**config.mk**
```make
export PLATFORM = ihp-sg13g2
export DESIGN_NAME = collision_scan
export DESIGN_NICKNAME = d
export VERILOG_FILES = /design/src/rtl/collision_pkg.sv /design/src/rtl/collision_acc.sv /design/src/rtl/collision_scan.sv
export SDC_FILE = /design/constraint.sdc
export NUM_CORES = 1
export LEC_CHECK = 0
export BUFFER_PORTS_ARGS = -buffer_cell sg13g2_buf_2
export CAP_MARGIN = 40
export CORE_MARGIN = 30
export CORE_UTILIZATION = 51
export CTS_CLUSTER_SIZE = 7
export DETAILED_ROUTE_END_ITERATION = 16
export GPL_ROUTABILITY_DRIVEN = 0
export PLACE_DENSITY = 0.84
export SYNTH_ARGS = -nofsm -noshare
export SYNTH_HDL_FRONTEND = slang
export SYNTH_HIERARCHICAL = 1
export SYNTH_SLANG_ARGS = --single-unit
```
**constraint.sdc**
```tcl
create_clock -name clk -period 2.5 [get_ports clk]
set_input_delay 0.25 -clock clk [delete_from_list [all_inputs] [get_ports clk]]
set_output_delay 0.25 -clock clk [all_outputs]
set_load 0.02 [all_outputs]
```
**src/rtl/collision_pkg.sv**
```systemverilog
// Shared types and constants for the collision frame scanner and its accumulator.
package collision_pkg;

  typedef enum logic [1:0] {
    IDLE,
    SCAN,
    DRAIN,
    DONE
  } state_t;

  localparam int X_W = 10;
  localparam int Y_W = 9;

  localparam int FLAG_DOWN  = 0;
  localparam int FLAG_UP    = 1;
  localparam int FLAG_RIGHT = 2;
  localparam int FLAG_LEFT  = 3;

endpackage

```
**src/rtl/collision_acc.sv**
```systemverilog
// Aligns checker flags with table occupancy, ORs them into a frame result and,
// with COLLISION_SCAN_FIRST_HIT_EN, records the lowest tile index with floor contact.
module collision_acc
  import collision_pkg::*;
#(
  parameter int IDX_W = 5
) (
  input  logic             clk,
  input  logic             rst,
  input  logic             clear,
  input  logic             issue,
  input  logic             commit,
  input  logic             tile_vld,
  input  logic [3:0]       chk_flags,
`ifdef COLLISION_SCAN_FIRST_HIT_EN
  input  logic [IDX_W-1:0] tile_addr,
  output logic [IDX_W-1:0] first_floor_idx,
  output logic             first_floor_vld,
`endif
  output logic [3:0]       contact
);

  // v_data lines up with ROM data, v_flag with the registered checker output.
  logic       v_data;
  logic       v_flag;
  logic       tv_flag;
  logic [3:0] acc;
  logic [3:0] masked;
  logic [3:0] acc_nxt;

  always_comb begin
    masked  = (v_flag && tv_flag) ? chk_flags : '0;
    acc_nxt = acc | masked;
  end

  always_ff @(posedge clk) begin
    if (rst) begin
      v_data  <= 1'b0;
      v_flag  <= 1'b0;
      tv_flag <= 1'b0;
      acc     <= '0;
      contact <= '0;
    end else begin
      v_data  <= issue;
      v_flag  <= v_data;
      tv_flag <= tile_vld & v_data;
      acc     <= clear ? '0 : acc_nxt;
      // The final tile's flags arrive in the commit cycle, so publish acc_nxt.
      if (commit) contact <= acc_nxt;
    end
  end

`ifdef COLLISION_SCAN_FIRST_HIT_EN
  logic [IDX_W-1:0] idx_data;
  logic [IDX_W-1:0] idx_flag;
  logic [IDX_W-1:0] hit_idx;
  logic             hit_vld;
  logic             down_new;

  assign down_new = masked[FLAG_DOWN] & ~hit_vld;

  always_ff @(posedge clk) begin
    if (rst) begin
      idx_data        <= '0;
      idx_flag        <= '0;
      hit_idx         <= '0;
      hit_vld         <= 1'b0;
      first_floor_idx <= '0;
      first_floor_vld <= 1'b0;
    end else begin
      idx_data <= tile_addr;
      idx_flag <= idx_data;
      if (clear) begin
        hit_idx <= '0;
        hit_vld <= 1'b0;
      end else if (down_new) begin
        hit_idx <= idx_flag;
        hit_vld <= 1'b1;
      end
      if (commit) begin
        first_floor_idx <= down_new ? idx_flag : hit_idx;
        first_floor_vld <= hit_vld | masked[FLAG_DOWN];
      end
    end
  end
`endif

endmodule

```
**src/rtl/collision_scan.sv**
```systemverilog
// Frame scheduler sharing one collision checker across the tile table.
// Optional first-floor-hit outputs are enabled by COLLISION_SCAN_FIRST_HIT_EN.
module collision_scan
  import collision_pkg::*;
#(
  parameter int N_TILES = 32,
  parameter int IDX_W   = 5
) (
  input  logic             clk,
  input  logic             rst,
  input  logic             start,
  input  logic [X_W-1:0]   x_blue,
  input  logic [Y_W-1:0]   y_blue,
  output logic [IDX_W-1:0] tile_addr,
  input  logic [X_W-1:0]   tile_x,
  input  logic [Y_W-1:0]   tile_y,
  input  logic             tile_vld,
  output logic [X_W-1:0]   chk_x_blue,
  output logic [Y_W-1:0]   chk_y_blue,
  output logic [X_W-1:0]   chk_x_ground,
  output logic [Y_W-1:0]   chk_y_ground,
  input  logic [3:0]       chk_flags,
`ifdef COLLISION_SCAN_FIRST_HIT_EN
  output logic [IDX_W-1:0] first_floor_idx,
  output logic             first_floor_vld,
`endif
  output logic             busy,
  output logic             done,
  output logic [3:0]       contact
);

  localparam logic [IDX_W-1:0] LAST_ADDR = IDX_W'(N_TILES - 1);

  state_t state;
  logic   drain_cnt;
  logic   issue;
  logic   clear;
  logic   commit;

  assign chk_x_ground = tile_x;
  assign chk_y_ground = tile_y;

  assign issue  = (state == SCAN);
  assign clear  = (state == IDLE) && start;
  assign commit = (state == DRAIN) && drain_cnt;

  always_ff @(posedge clk) begin
    if (rst) begin
      state      <= IDLE;
      tile_addr  <= '0;
      chk_x_blue <= '0;
      chk_y_blue <= '0;
      drain_cnt  <= 1'b0;
      busy       <= 1'b0;
      done       <= 1'b0;
    end else begin
      case (state)
        IDLE: begin
          done <= 1'b0;
          if (start) begin
            state      <= SCAN;
            chk_x_blue <= x_blue;
            chk_y_blue <= y_blue;
            tile_addr  <= '0;
            busy       <= 1'b1;
          end
        end
        SCAN: begin
          if (tile_addr == LAST_ADDR) begin
            state     <= DRAIN;
            drain_cnt <= 1'b0;
          end else begin
            tile_addr <= tile_addr + IDX_W'(1);
          end
        end
        DRAIN: begin
          if (drain_cnt) begin
            state <= DONE;
            done  <= 1'b1;
          end else begin
            drain_cnt <= 1'b1;
          end
        end
        DONE: begin
          state <= IDLE;
          done  <= 1'b0;
          busy  <= 1'b0;
        end
        default: state <= IDLE;
      endcase
    end
  end

  collision_acc #(
    .IDX_W(IDX_W)
  ) u_acc (
    .clk             (clk),
    .rst             (rst),
    .clear           (clear),
    .issue           (issue),
    .commit          (commit),
    .tile_vld        (tile_vld),
    .chk_flags       (chk_flags),
`ifdef COLLISION_SCAN_FIRST_HIT_EN
    .tile_addr       (tile_addr),
    .first_floor_idx (first_floor_idx),
    .first_floor_vld (first_floor_vld),
`endif
    .contact         (contact)
  );

endmodule

```
After elaboration in Yosys (flattened, before gate mapping)
Index checks and enable logic that the tools add are counted.
Word-level totals
  flip-flop bits (word level): 40
  latch bits: 0
  bits in writable memories: 0
  bits in read-only memories: 0
  memories: 0
Operators by class
  $add $sub $neg: 1
  multipliers: 0
  div/mod/pow operators: 0
  order comparisons: 0
  eq/ne operators: 8
  shift operators: 0
  muxes and demuxes: 14
  bitwise logic cells: 2
  reductions and logical operators: 16
Operators with widths (number)
  5-bit 2-to-1 mux: 2
  5-bit case mux with 2 select lines: 1
  2-bit inequality test (second input constant): 4
  2-bit case mux with 4 select lines: 1
  2-bit AND reduction: 4
  2-bit nonzero test: 4
  2-bit 2-to-1 mux: 3
  1-bit case mux with 2 select lines: 3
  3-bit AND reduction: 2
  5-bit by 1-bit adder with 5-bit output (second input constant): 1
  5-bit == test (second input constant): 1
  2-bit == test (second input constant): 2
  4-bit 2-to-1 mux: 1
  4-bit bitwise OR: 1
  2-bit OR reduction: 2
  1-bit logical AND: 3
  1-bit 2-to-1 mux: 3
  2-bit by 1-bit == test with 1-bit output (second input constant): 1
  2-bit logical NOT: 1
  1-bit AND: 1

Depth between registers and ports, before layout
Gate-level depths: netlist of the first run.
  depth in word-level cells: 4
  gate-level depth with buffers: 6
  gate-level depth less buffers: 6

Hierarchy
Netlist of the first run, hierarchy kept.
By module, submodules not included
  collision_scan: times used 1, cells an instance 163, area each 2556.3 µm², sequential area each 1420.7 µm²
  collision_acc: times used 1, cells an instance 41, area each 798.3 µm², sequential area each 538.9 µm²

Worst setup path before layout of the first run
Ideal clock, no wire load.
  path type: flip-flop to flip-flop
  start point: register state[1]
  end point: register u_acc.contact[3]
  library setup time: 0.138 ns
  data arrival time: 0.737 ns
  required time: 2.362 ns
  setup slack: 1.625 ns
  stages on the path, launching flop included: 7
  path buffers: 0
  period minus slack after synthesis: 0.875 ns
  path through: dfrbpq_1 > inv_1 > nor2_1 > nand2_1 > inv_1 > inv_1 > a221oi_1
Between the ends
  cells in the longest elaborated chain, start to end: 2
Ends and longest elaborated chain
  from (decl): RTL line collision_scan.sv:34  | state_t state;
  from (signal assigned): RTL line collision_scan.sv:49  | state <= IDLE;
  from (signal assigned): RTL line collision_scan.sv:61  | state <= SCAN;
  from (signal assigned): RTL line collision_scan.sv:70  | state <= DRAIN;
  2-bit == test: RTL line collision_scan.sv:45  | assign commit = (state == DRAIN) && drain_cnt;
  1-bit logical AND: RTL line collision_scan.sv:45
  net commit: RTL line collision_scan.sv:38  | logic commit;
  to (signal assigned): RTL line collision_acc.sv:49  | if (commit) contact <= acc_nxt;
  to (decl): RTL line collision_acc.sv:20  | output logic [3:0] contact
The timed path passes the listed nets, and every way through them passes these cells.
A chain may end at the register's enable or synchronous reset.

Final worst setup path of the first run
  start point: register state[0]
  end point: register chk_y_blue[2]
Between the ends
  cells in the longest elaborated chain, start to end: 2
Ends and longest elaborated chain
  2-bit logical NOT: RTL line collision_scan.sv:57  | case (state)
  2-bit AND reduction (no source line)
  to (signal assigned): RTL line collision_scan.sv:63  | chk_y_blue <= y_blue;
  to (decl): RTL line collision_scan.sv:19  | output logic [Y_W-1:0] chk_y_blue,
No other way between the ends.

==> flow_summary.ini, run 1 <==
[outcome]
outcome = completed

[synth]
ys_warn_count = 4
syn_inst = 204
synth_ff_type = dfrbpq_1
ys_seq_elements = 40
syn_area_per_cell_um2 = 16.4
ys_seq_area_share_pct = 58.4
netlist_area_um2 = 3350
ys_types = 25

[grt]
grt_use_total_pct = 4.63
gr-total-overflow = 0
grt_pass1_wl_um = 10100
grt_max_degree = 9
antenna_found_initial = 0
grt_pass1_vias = 1599

[clock_network]
cts_tree = built
clkLatencyLatePin_ps = 220
post-cts-setup-buffers = 0
clkSinkCount = 40
root_buffer = buf_4
hold_buffers = 0
htreeDepth = 3
max-clock-path-buffers = 2
clk_pin_slew_worst_paths_ps = 40
cts_resized = 0
cts_buffers = 9

[cells_and_area]
nNetsFinal = 341
drive_above_1_share_pct = 23.5
nFillCells = 343
synthToLayoutAreaGrowth_pct = 23.1
num_antenna_cells = 0

[sta]
relSlewSlack_pct = 91.2
rsz0062_at_grt = false
worst_slew_pin_slew_ps = 220
fanout_violations = 0
setup_tns_ps = 0
fin_crit_sh_pct = 48.8
drv_slew = 0
finClkSkew_ps = 5.72
period_needed_ps = 1220
hold_viol = 0
setup_viol = 0
max_freq_mhz = 820

[floorplanning]
fp-row-count = 21
die_area_um2 = 19900
floorplan.initialDensity_pct = 52.4
core_um2 = 6400
die_w_um = 141
n_tap_cell = 0
io_pins = 95
die_h_um = 141

[drt]
wl_metal4_um = 25
drtIter0Drc = 91
wl_per_cell_um = 22.4
route.vias.total = 1474
avgViaCountPerCell = 5.03
drt.antenna.violating_nets = 0
route.detailed.drc = 0
wl_metal3_um = 2980
wl_um = 6560
drt_first_pass_iters = 4
wl_metal2_um = 3550

[job]
cap_violations = 0

[power_and_ir_drop]
switchingPower_w = 0.000193
pwr-share-clk_pct = 20.9
internal-power_w = 0.00106
p_leak_nw = 156
power_w = 0.00125
pwr-share-comb_pct = 7.1
vdd_drop_max_uv = 1680
power_density_nw_per_um2 = 303
switching_share_pct = 15.4
pwr-share-seq_pct = 71.9

[worst_setup_path]
critPathKind = register to register
arrival_ps = 1310
critical_path_required_ps = 2590
cp_max_fo = 8
start_kind = register
worst_setup_path_end_kind = register

[min_path]
hp-class = input pin to register

[place]
dp_hpwl_um = 5540
port_buffers = 56
==> cell usage in the layout (no fill, tap or decap), drive strengths merged <==
master / synthesis / routed
and2: 2 / 2
buf: 26 / 77
nor3: 1 / 1
nor2: 5 / 5
a22oi: 4 / 4
a221oi: 4 / 4
or3: 1 / 1
or2: 1 / 1
mux2: 1 / 1
nor2b: 7 / 7
tiehi: 2 / 40
inv: 15 / 15
nand2b: 5 / 5
o21ai: 6 / 6
and4: 1 / 1
nand2: 42 / 42
nand3: 7 / 7
dfrbpq: 40 / 40
a21oi: 32 / 32
nand4: 2 / 2
==> power by group through the flow <==
stage | logic, W | registers (W) | clock network, W
global route | 0.0000998 | 0.000901 | 0.000291
finish | 0.0000894 | 0.000900 | 0.000262
floorplan | 0.0000570 | 0.000920 | 0
global placement | 0.0000886 | 0.000909 | 0
detailed placement | 0.0000897 | 0.000910 | 0
CTS | 0.0000900 | 0.000900 | 0.000272
==> cells in the mapped netlist, types with 4 or more instances <==
cell type | count | area (µm²)
buf_1 | 22 | 160
inv_1 | 13 | 70.8
o21ai_1 | 6 | 54.4
a221oi_1 | 4 | 58.1
nor2_1 | 5 | 36.3
nor2b_1 | 6 | 54.4
nand2b_1 | 5 | 45.4
dfrbpq_1 | 40 | 1960
nand2_1 | 41 | 298
a21oi_1 | 32 | 290
nand3_1 | 7 | 63.5
a22oi_1 | 4 | 43.4
==> logic make-up after synthesis <==
| group | count (synthesis) | share of synthesized area (%) |
|---|---|---|
| AOI/OAI and AO/OA | 46 | 13.3 |
| DFF | 40 | 58.4 |
| buffers and inverters | 41 | 9.25 |
| and+or+nand+nor | 74 | 18.1 |
| other | 2 | 0.433 |
| muxes | 1 | 0.541 |
==> layer usage <==
| layer | share of wire [%] | track usage (%) |
|---|---|---|
| Metal5 | 0 | 0 |
| Metal2 | 54 | 11.1 |
| Metal4 | 0.38 | 0 |
| Metal3 | 45 | 7.78 |
==> worst max-delay path: stages, from the launching register on <==
cell	delay (ps)
dfrbpq_1	270
nor2b_2	80
nand2_2	60
buf_1	170
buf_1	180
buf_1	170
nand2_1	80
a21oi_1	90
==> flip-flops by register name (all words and copies together), names as in the netlist <==
signal	cells
state	2
u_acc/v_flag	1
chk_y_blue	9
u_acc/tv_flag	1
chk_x_blue	10
busy	1
u_acc/acc	4
u_acc/v_data	1
drain_cnt	1
tile_addr	5
u_acc/contact	4
done	1
==> cell type report <==
type / count / area [µm²] / area share (%)
tie cells: 40 / 290 / 7.03
clock buffers: 9 / 131 / 3.16
multi-input cells: 121 / 1070 / 25.9
repair buffers: 68 / 595 / 14.4
flip-flops and latches: 40 / 1960 / 47.4
inverters: 15 / 85.3 / 2.06
==> final timing paths <==
| kind | slack, ps | cells after the start | from | endpoint |
|---|---|---|---|---|
| worst max register to register | 1280 | 7 | state[0] | chk_y_blue[2] |
| worst min register to register | 270 | 1 | u_acc/v_data | u_acc/v_flag |
| worst min-delay path | 180 | 2 | tile_vld | u_acc/tv_flag |
| worst max-delay path | 1280 | 7 | state[0] | chk_y_blue[2] |
==> per-stage QoR <==
| step | hold WS (ps) | instance area, µm² | worst slack, ps | utilization, % | cells |
|---|---|---|---|---|---|
| global route | 154 | 4130 | 1130 | 64.5 | 293 |
| finish | 179 | 4130 | 1280 | 64.5 | 293 |
| floorplan | 251 | 3630 | 1620 | - | 242 |
| detailed placement | 266 | 4000 | 1190 | 62.5 | 284 |
| global placement | 260 | 4000 | 1200 | 62.5 | 284 |
| CTS | 169 | 4130 | 1250 | 64.5 | 293 |
Power figures use the tool's default switching activity.
==> run 2: changes to the inputs <==
CORE_UTILIZATION = 48   (was 51)
PLACE_DENSITY = 0.8   (was 0.84)
clock period = 1.2 ns   (was 2.5 ns; I/O delays follow)
==> flow_summary.ini, run 2 (synthesized netlist as in run 1, its figures left out) <==
[outcome]
outcome = completed

[clock_network]
htreeDepth = 3
root_buffer = buf_4
max-clock-path-buffers = 2
hold_buffers = 0
cts_tree = built
cts_buffers = 9
clk_pin_slew_worst_paths_ps = 40
clkLatencyLatePin_ps = 220
clkSinkCount = 40

[power_and_ir_drop]
pwr-share-clk_pct = 21.2
power_density_nw_per_um2 = 634
pwr-share-comb_pct = 7.1
vdd_drop_max_uv = 5480
internal-power_w = 0.00221
switching_share_pct = 15.8
p_leak_nw = 188
switchingPower_w = 0.000415
pwr-share-seq_pct = 71.6

[min_path]
hp-class = input pin to register
worstHoldStart = tile_vld

[worst_setup_path]
cp_max_fo = 8
r2r-start = state[0]
startpoint = state[0]
worstPathCellList = nor2b_2 -> nand2_2 -> inv_2 -> buf_1 -> nand2_1 -> a21oi_1
crit_path_max_incr_delay_ps = 250
slowest_stage = dfrbpq_1
critPathKind = register to register
cp.buffers_inverters = 2
arrival_ps = 1130
critical_path_required_ps = 1290
worst_setup_path_end_kind = register
start_kind = register
cpLargestDelayFamily = simple AND/OR/NAND/NOR gates

[floorplanning]
die_h_um = 144
die_w_um = 144
io_pins = 95
die_area_um2 = 20600
n_tap_cell = 0
core_um2 = 6910
floorplan.initialDensity_pct = 48.6
fp-row-count = 22

[grt]
grt_use_total_pct = 4.90
gr-total-overflow = 0
grt_pass1_vias = 1658
antenna_found_initial = 0
grt_max_degree = 9
grt_pass1_wl_um = 10800

[drt]
route.detailed.drc = 0
wl_um = 7080
drt_first_pass_iters = 4
route.vias.total = 1502
drt.antenna.violating_nets = 0
wl_per_cell_um = 24.2
drtIter0Drc = 75
avgViaCountPerCell = 5.14

[sta]
finClkSkew_ps = 4.90
drv_slew = 0
max_freq_mhz = 959
fanout_violations = 0
setup_viol = 0
hold_viol = 0
rsz0062_at_grt = false
fin_crit_sh_pct = 86.9
hold_ws_ps = 58.4
worst_slew_pin_slew_ps = 229
setup_tns_ps = 0
period_needed_ps = 1040
relSlewSlack_pct = 90.9

[cells_and_area]
synthToLayoutAreaGrowth_pct = 23.1
mostFrequentLayoutCell = buf_2
drive_above_1_share_pct = 24.7
reg_top3 = chk_x_blue x10, chk_y_blue x9, tile_addr x5
num_antenna_cells = 0
final_cell_mix = buf_2, nand2_1, dfrbpq_1, tiehi, a21oi_1
largest_register = chk_x_blue
largest_reg_flops = 10
nNetsFinal = 340

[place]
port_buffers = 56
dp_hpwl_um = 5970

[job]
cap_violations = 0
[run 2: layout make-up]
| cell class | count | area (µm²) |
|---|---|---|
| Fill cell | 398 | 2770 |
| Multi-Input combinational cell | 121 | 1070 |
| Clock buffer | 9 | 131 |
| Inverter | 15 | 85.3 |
| Tie cell | 40 | 290 |
| Timing Repair Buffer | 67 | 591 |
| Sequential cell | 40 | 1960 |
[run 2: power by group through the flow]
stage | combinational, W | sequential (W) | clock (W)
2_1_floorplan | 0.000119 | 0.00192 | 0
3_3_place_gp | 0.000185 | 0.00190 | 0
3_5_place_dp | 0.000187 | 0.00190 | 0
4_1_cts | 0.000188 | 0.00188 | 0.000573
5_1_grt | 0.000210 | 0.00188 | 0.000616
6_report | 0.000187 | 0.00188 | 0.000556
[run 2: routing by layer]
| layer | wire, µm | track usage (%) | up-vias |
|---|---|---|---|
| Metal5 | 0 | 0 | - |
| Metal1 | - | - | 825 |
| Metal2 | 3820 | 12.0 | 658 |
| Metal3 | 3200 | 7.95 | 19 |
| Metal4 | 62 | 0.0910 | 0 |
[run 2: path summary, 6_finish.rpt]
check | to | slack (ps) | cells after the start
max | chk_y_blue[4] | 160 | 6
min | u_acc/tv_flag | 60 | 2
max reg2reg | chk_y_blue[4] | 160 | 6
min reg2reg | u_acc/v_flag | 280 | 1
[run 2: metrics by stage]
| step | setup slack (ps) | std cells | power (W) | utilization, % | instance area (µm²) |
|---|---|---|---|---|---|
| floorplan | 325 | 242 | 0.00204 | - | 3630 |
| global placement | 163 | 283 | 0.00208 | 57.9 | 4000 |
| detailed placement | 118 | 283 | 0.00209 | 57.9 | 4000 |
| CTS | 98.1 | 292 | 0.00264 | 59.7 | 4130 |
| global route | 47.8 | 292 | 0.00270 | 59.8 | 4130 |
| finish | 157 | 292 | 0.00262 | 59.8 | 4130 |
[run 2: timing repair]
item                                    in CTS  in global routing
setup buffers                                0                  0
endpoints found under the setup margin       0                  5
resized for setup                            0                  2
[run 2: worst reg2reg max path: cells and delay by family, from the launching register on]
kind | cells | stage delay, ps
AOI/OAI and AO/OA | 1 | 80
and+or+nand+nor | 3 | 320
buffers and inverters | 2 | 260
DFF | 1 | 250
==> run 3: changes to the inputs <==
==> constraint.sdc (replaced) <==
create_clock -name clk -period 1.2 [get_ports clk]
set_input_delay 0.24 -clock clk [delete_from_list [all_inputs] [get_ports clk]]
set_output_delay 0.24 -clock clk [all_outputs]
set_load 0.02 [all_outputs]
==> flow_summary.ini, run 3 (synthesized netlist as in run 1, its figures left out) <==
[floorplanning]
fp-row-count = 22
die_w_um = 144
core_um2 = 6910
die_h_um = 144
n_tap_cell = 0
io_pins = 95
floorplan.initialDensity_pct = 48.6
die_area_um2 = 20600

[drt]
drtIter0Drc = 85
wl_per_cell_um = 23.7
route.detailed.drc = 0
drt.antenna.violating_nets = 0
avgViaCountPerCell = 5.11
drt_first_pass_iters = 4
route.vias.total = 1502
wl_um = 6960

[sta]
setup_tns_ps = 0
setup_viol = 0
rsz0062_at_grt = false
worst_slew_pin_slew_ps = 236
period_needed_ps = 988
max_freq_mhz = 1010
layout_setup_ws_ps = 212
relSlewSlack_pct = 90.6
finClkSkew_ps = 3.74
hold_viol = 0
drv_slew = 0
fanout_violations = 0
fin_crit_sh_pct = 82.3

[clock_network]
clkSinkCount = 40
max-clock-path-buffers = 2
clkLatencyLatePin_ps = 230
root_buffer = buf_4
clk_pin_slew_worst_paths_ps = 40
hold_buffers = 0
htreeDepth = 3
cts_buffers = 9
cts_tree = built
cts_resized = 0
post-cts-setup-buffers = 0

[cells_and_area]
reg_top3 = chk_x_blue x10, chk_y_blue x9, tile_addr x5
largest_reg_flops = 10
drive_above_1_share_pct = 24.1
nNetsFinal = 342
multi_input_area_um2 = 1070
largest_register = chk_x_blue
final_cell_mix = buf_2, nand2_1, dfrbpq_1, tiehi, a21oi_1
final_cells = 294
num_antenna_cells = 0
fin_area_um2 = 4140
post-route-util_pct = 60.0
regArea_um2 = 1960
mostFrequentLayoutCell = buf_2
synthToLayoutAreaGrowth_pct = 23.5
nFillCells = 383

[grt]
use_metal2_pct = 11.6
gr-total-overflow = 0
grt_pass1_wl_um = 10600
metal3_usage_pct = 8.06
grt_use_total_pct = 4.84
grt_pass1_vias = 1618
grt_max_degree = 9
busiest_layer = Metal2
grtUsagemetal4_pct = 0.0910
antenna_found_initial = 0

[worst_setup_path]
cpLargestDelayFamily = simple AND/OR/NAND/NOR gates
arrival_ps = 1090
cp.buffers_inverters = 2
start_kind = register
cp_max_fo = 8
slowest_stage = dfrbpq_1
critPathKind = register to register
critical_path_required_ps = 1300
worstPathCellList = nor2b_2 -> nand2_2 -> inv_2 -> buf_2 -> nand2_1 -> a21oi_1
crit_path_max_incr_delay_ps = 250
worst_setup_path_end_kind = register

[power_and_ir_drop]
vdd_drop_max_uv = 7620
power_density_nw_per_um2 = 632
p_leak_nw = 189

[place]
dpl_cell_area_um2 = 4010
dpl_worst_slack_ps = 125
dp_hpwl_um = 5840
port_buffers = 56
place_inst = 285

[outcome]
outcome = completed

[min_path]
hp-class = input pin to register

[job]
cap_violations = 0
==> run 3: cell types whose count changed in the layout (fill, tap and decap cells not counted) <==
cell / delta
buf_1: +2
nor2_1: +1
nor2_2: -1
==> run 3: final timing paths <==
kind                start             to  slack (ps)  cells after the start
max              state[0]  chk_y_blue[6]         210                      6
min                   rst   u_acc/v_data         150                      2
max reg2reg      state[0]  chk_y_blue[6]         210                      6
min reg2reg  u_acc/v_data   u_acc/v_flag         270                      1
==> run 3: layer usage <==
| metal | wire length, µm | up-vias |
|---|---|---|
| Metal5 | 0 | - |
| Metal4 | 66 | 0 |
| Metal3 | 3210 | 18 |
| Metal2 | 3690 | 654 |
| Metal1 | - | 830 |
==> run 3: cell type report <==
type / instances / area share, %
inverter: 15 / 2.06
sequential: 40 / 47.3
multi-input combinational: 121 / 25.8
clock buffer: 9 / 3.15
tie: 40 / 7.01
timing repair buffer: 69 / 14.6
==> run 3: where the power goes <==
| part | internal [W] | switching (W) |
|---|---|---|
| logic | 0.0000753 | 0.000112 |
| clock network | 0.000274 | 0.000279 |
| registers | 0.00186 | 0.0000199 |
| total | 0.00221 | 0.000410 |
==> run 3: through the flow <==
step / total power (W) / hold WS [ps]
2_1_floorplan: 0.00204 / 251
3_3_place_gp: 0.00208 / 258
3_5_place_dp: 0.00209 / 261
4_1_cts: 0.00264 / 144
5_1_grt: 0.00271 / 138
6_report: 0.00262 / 154
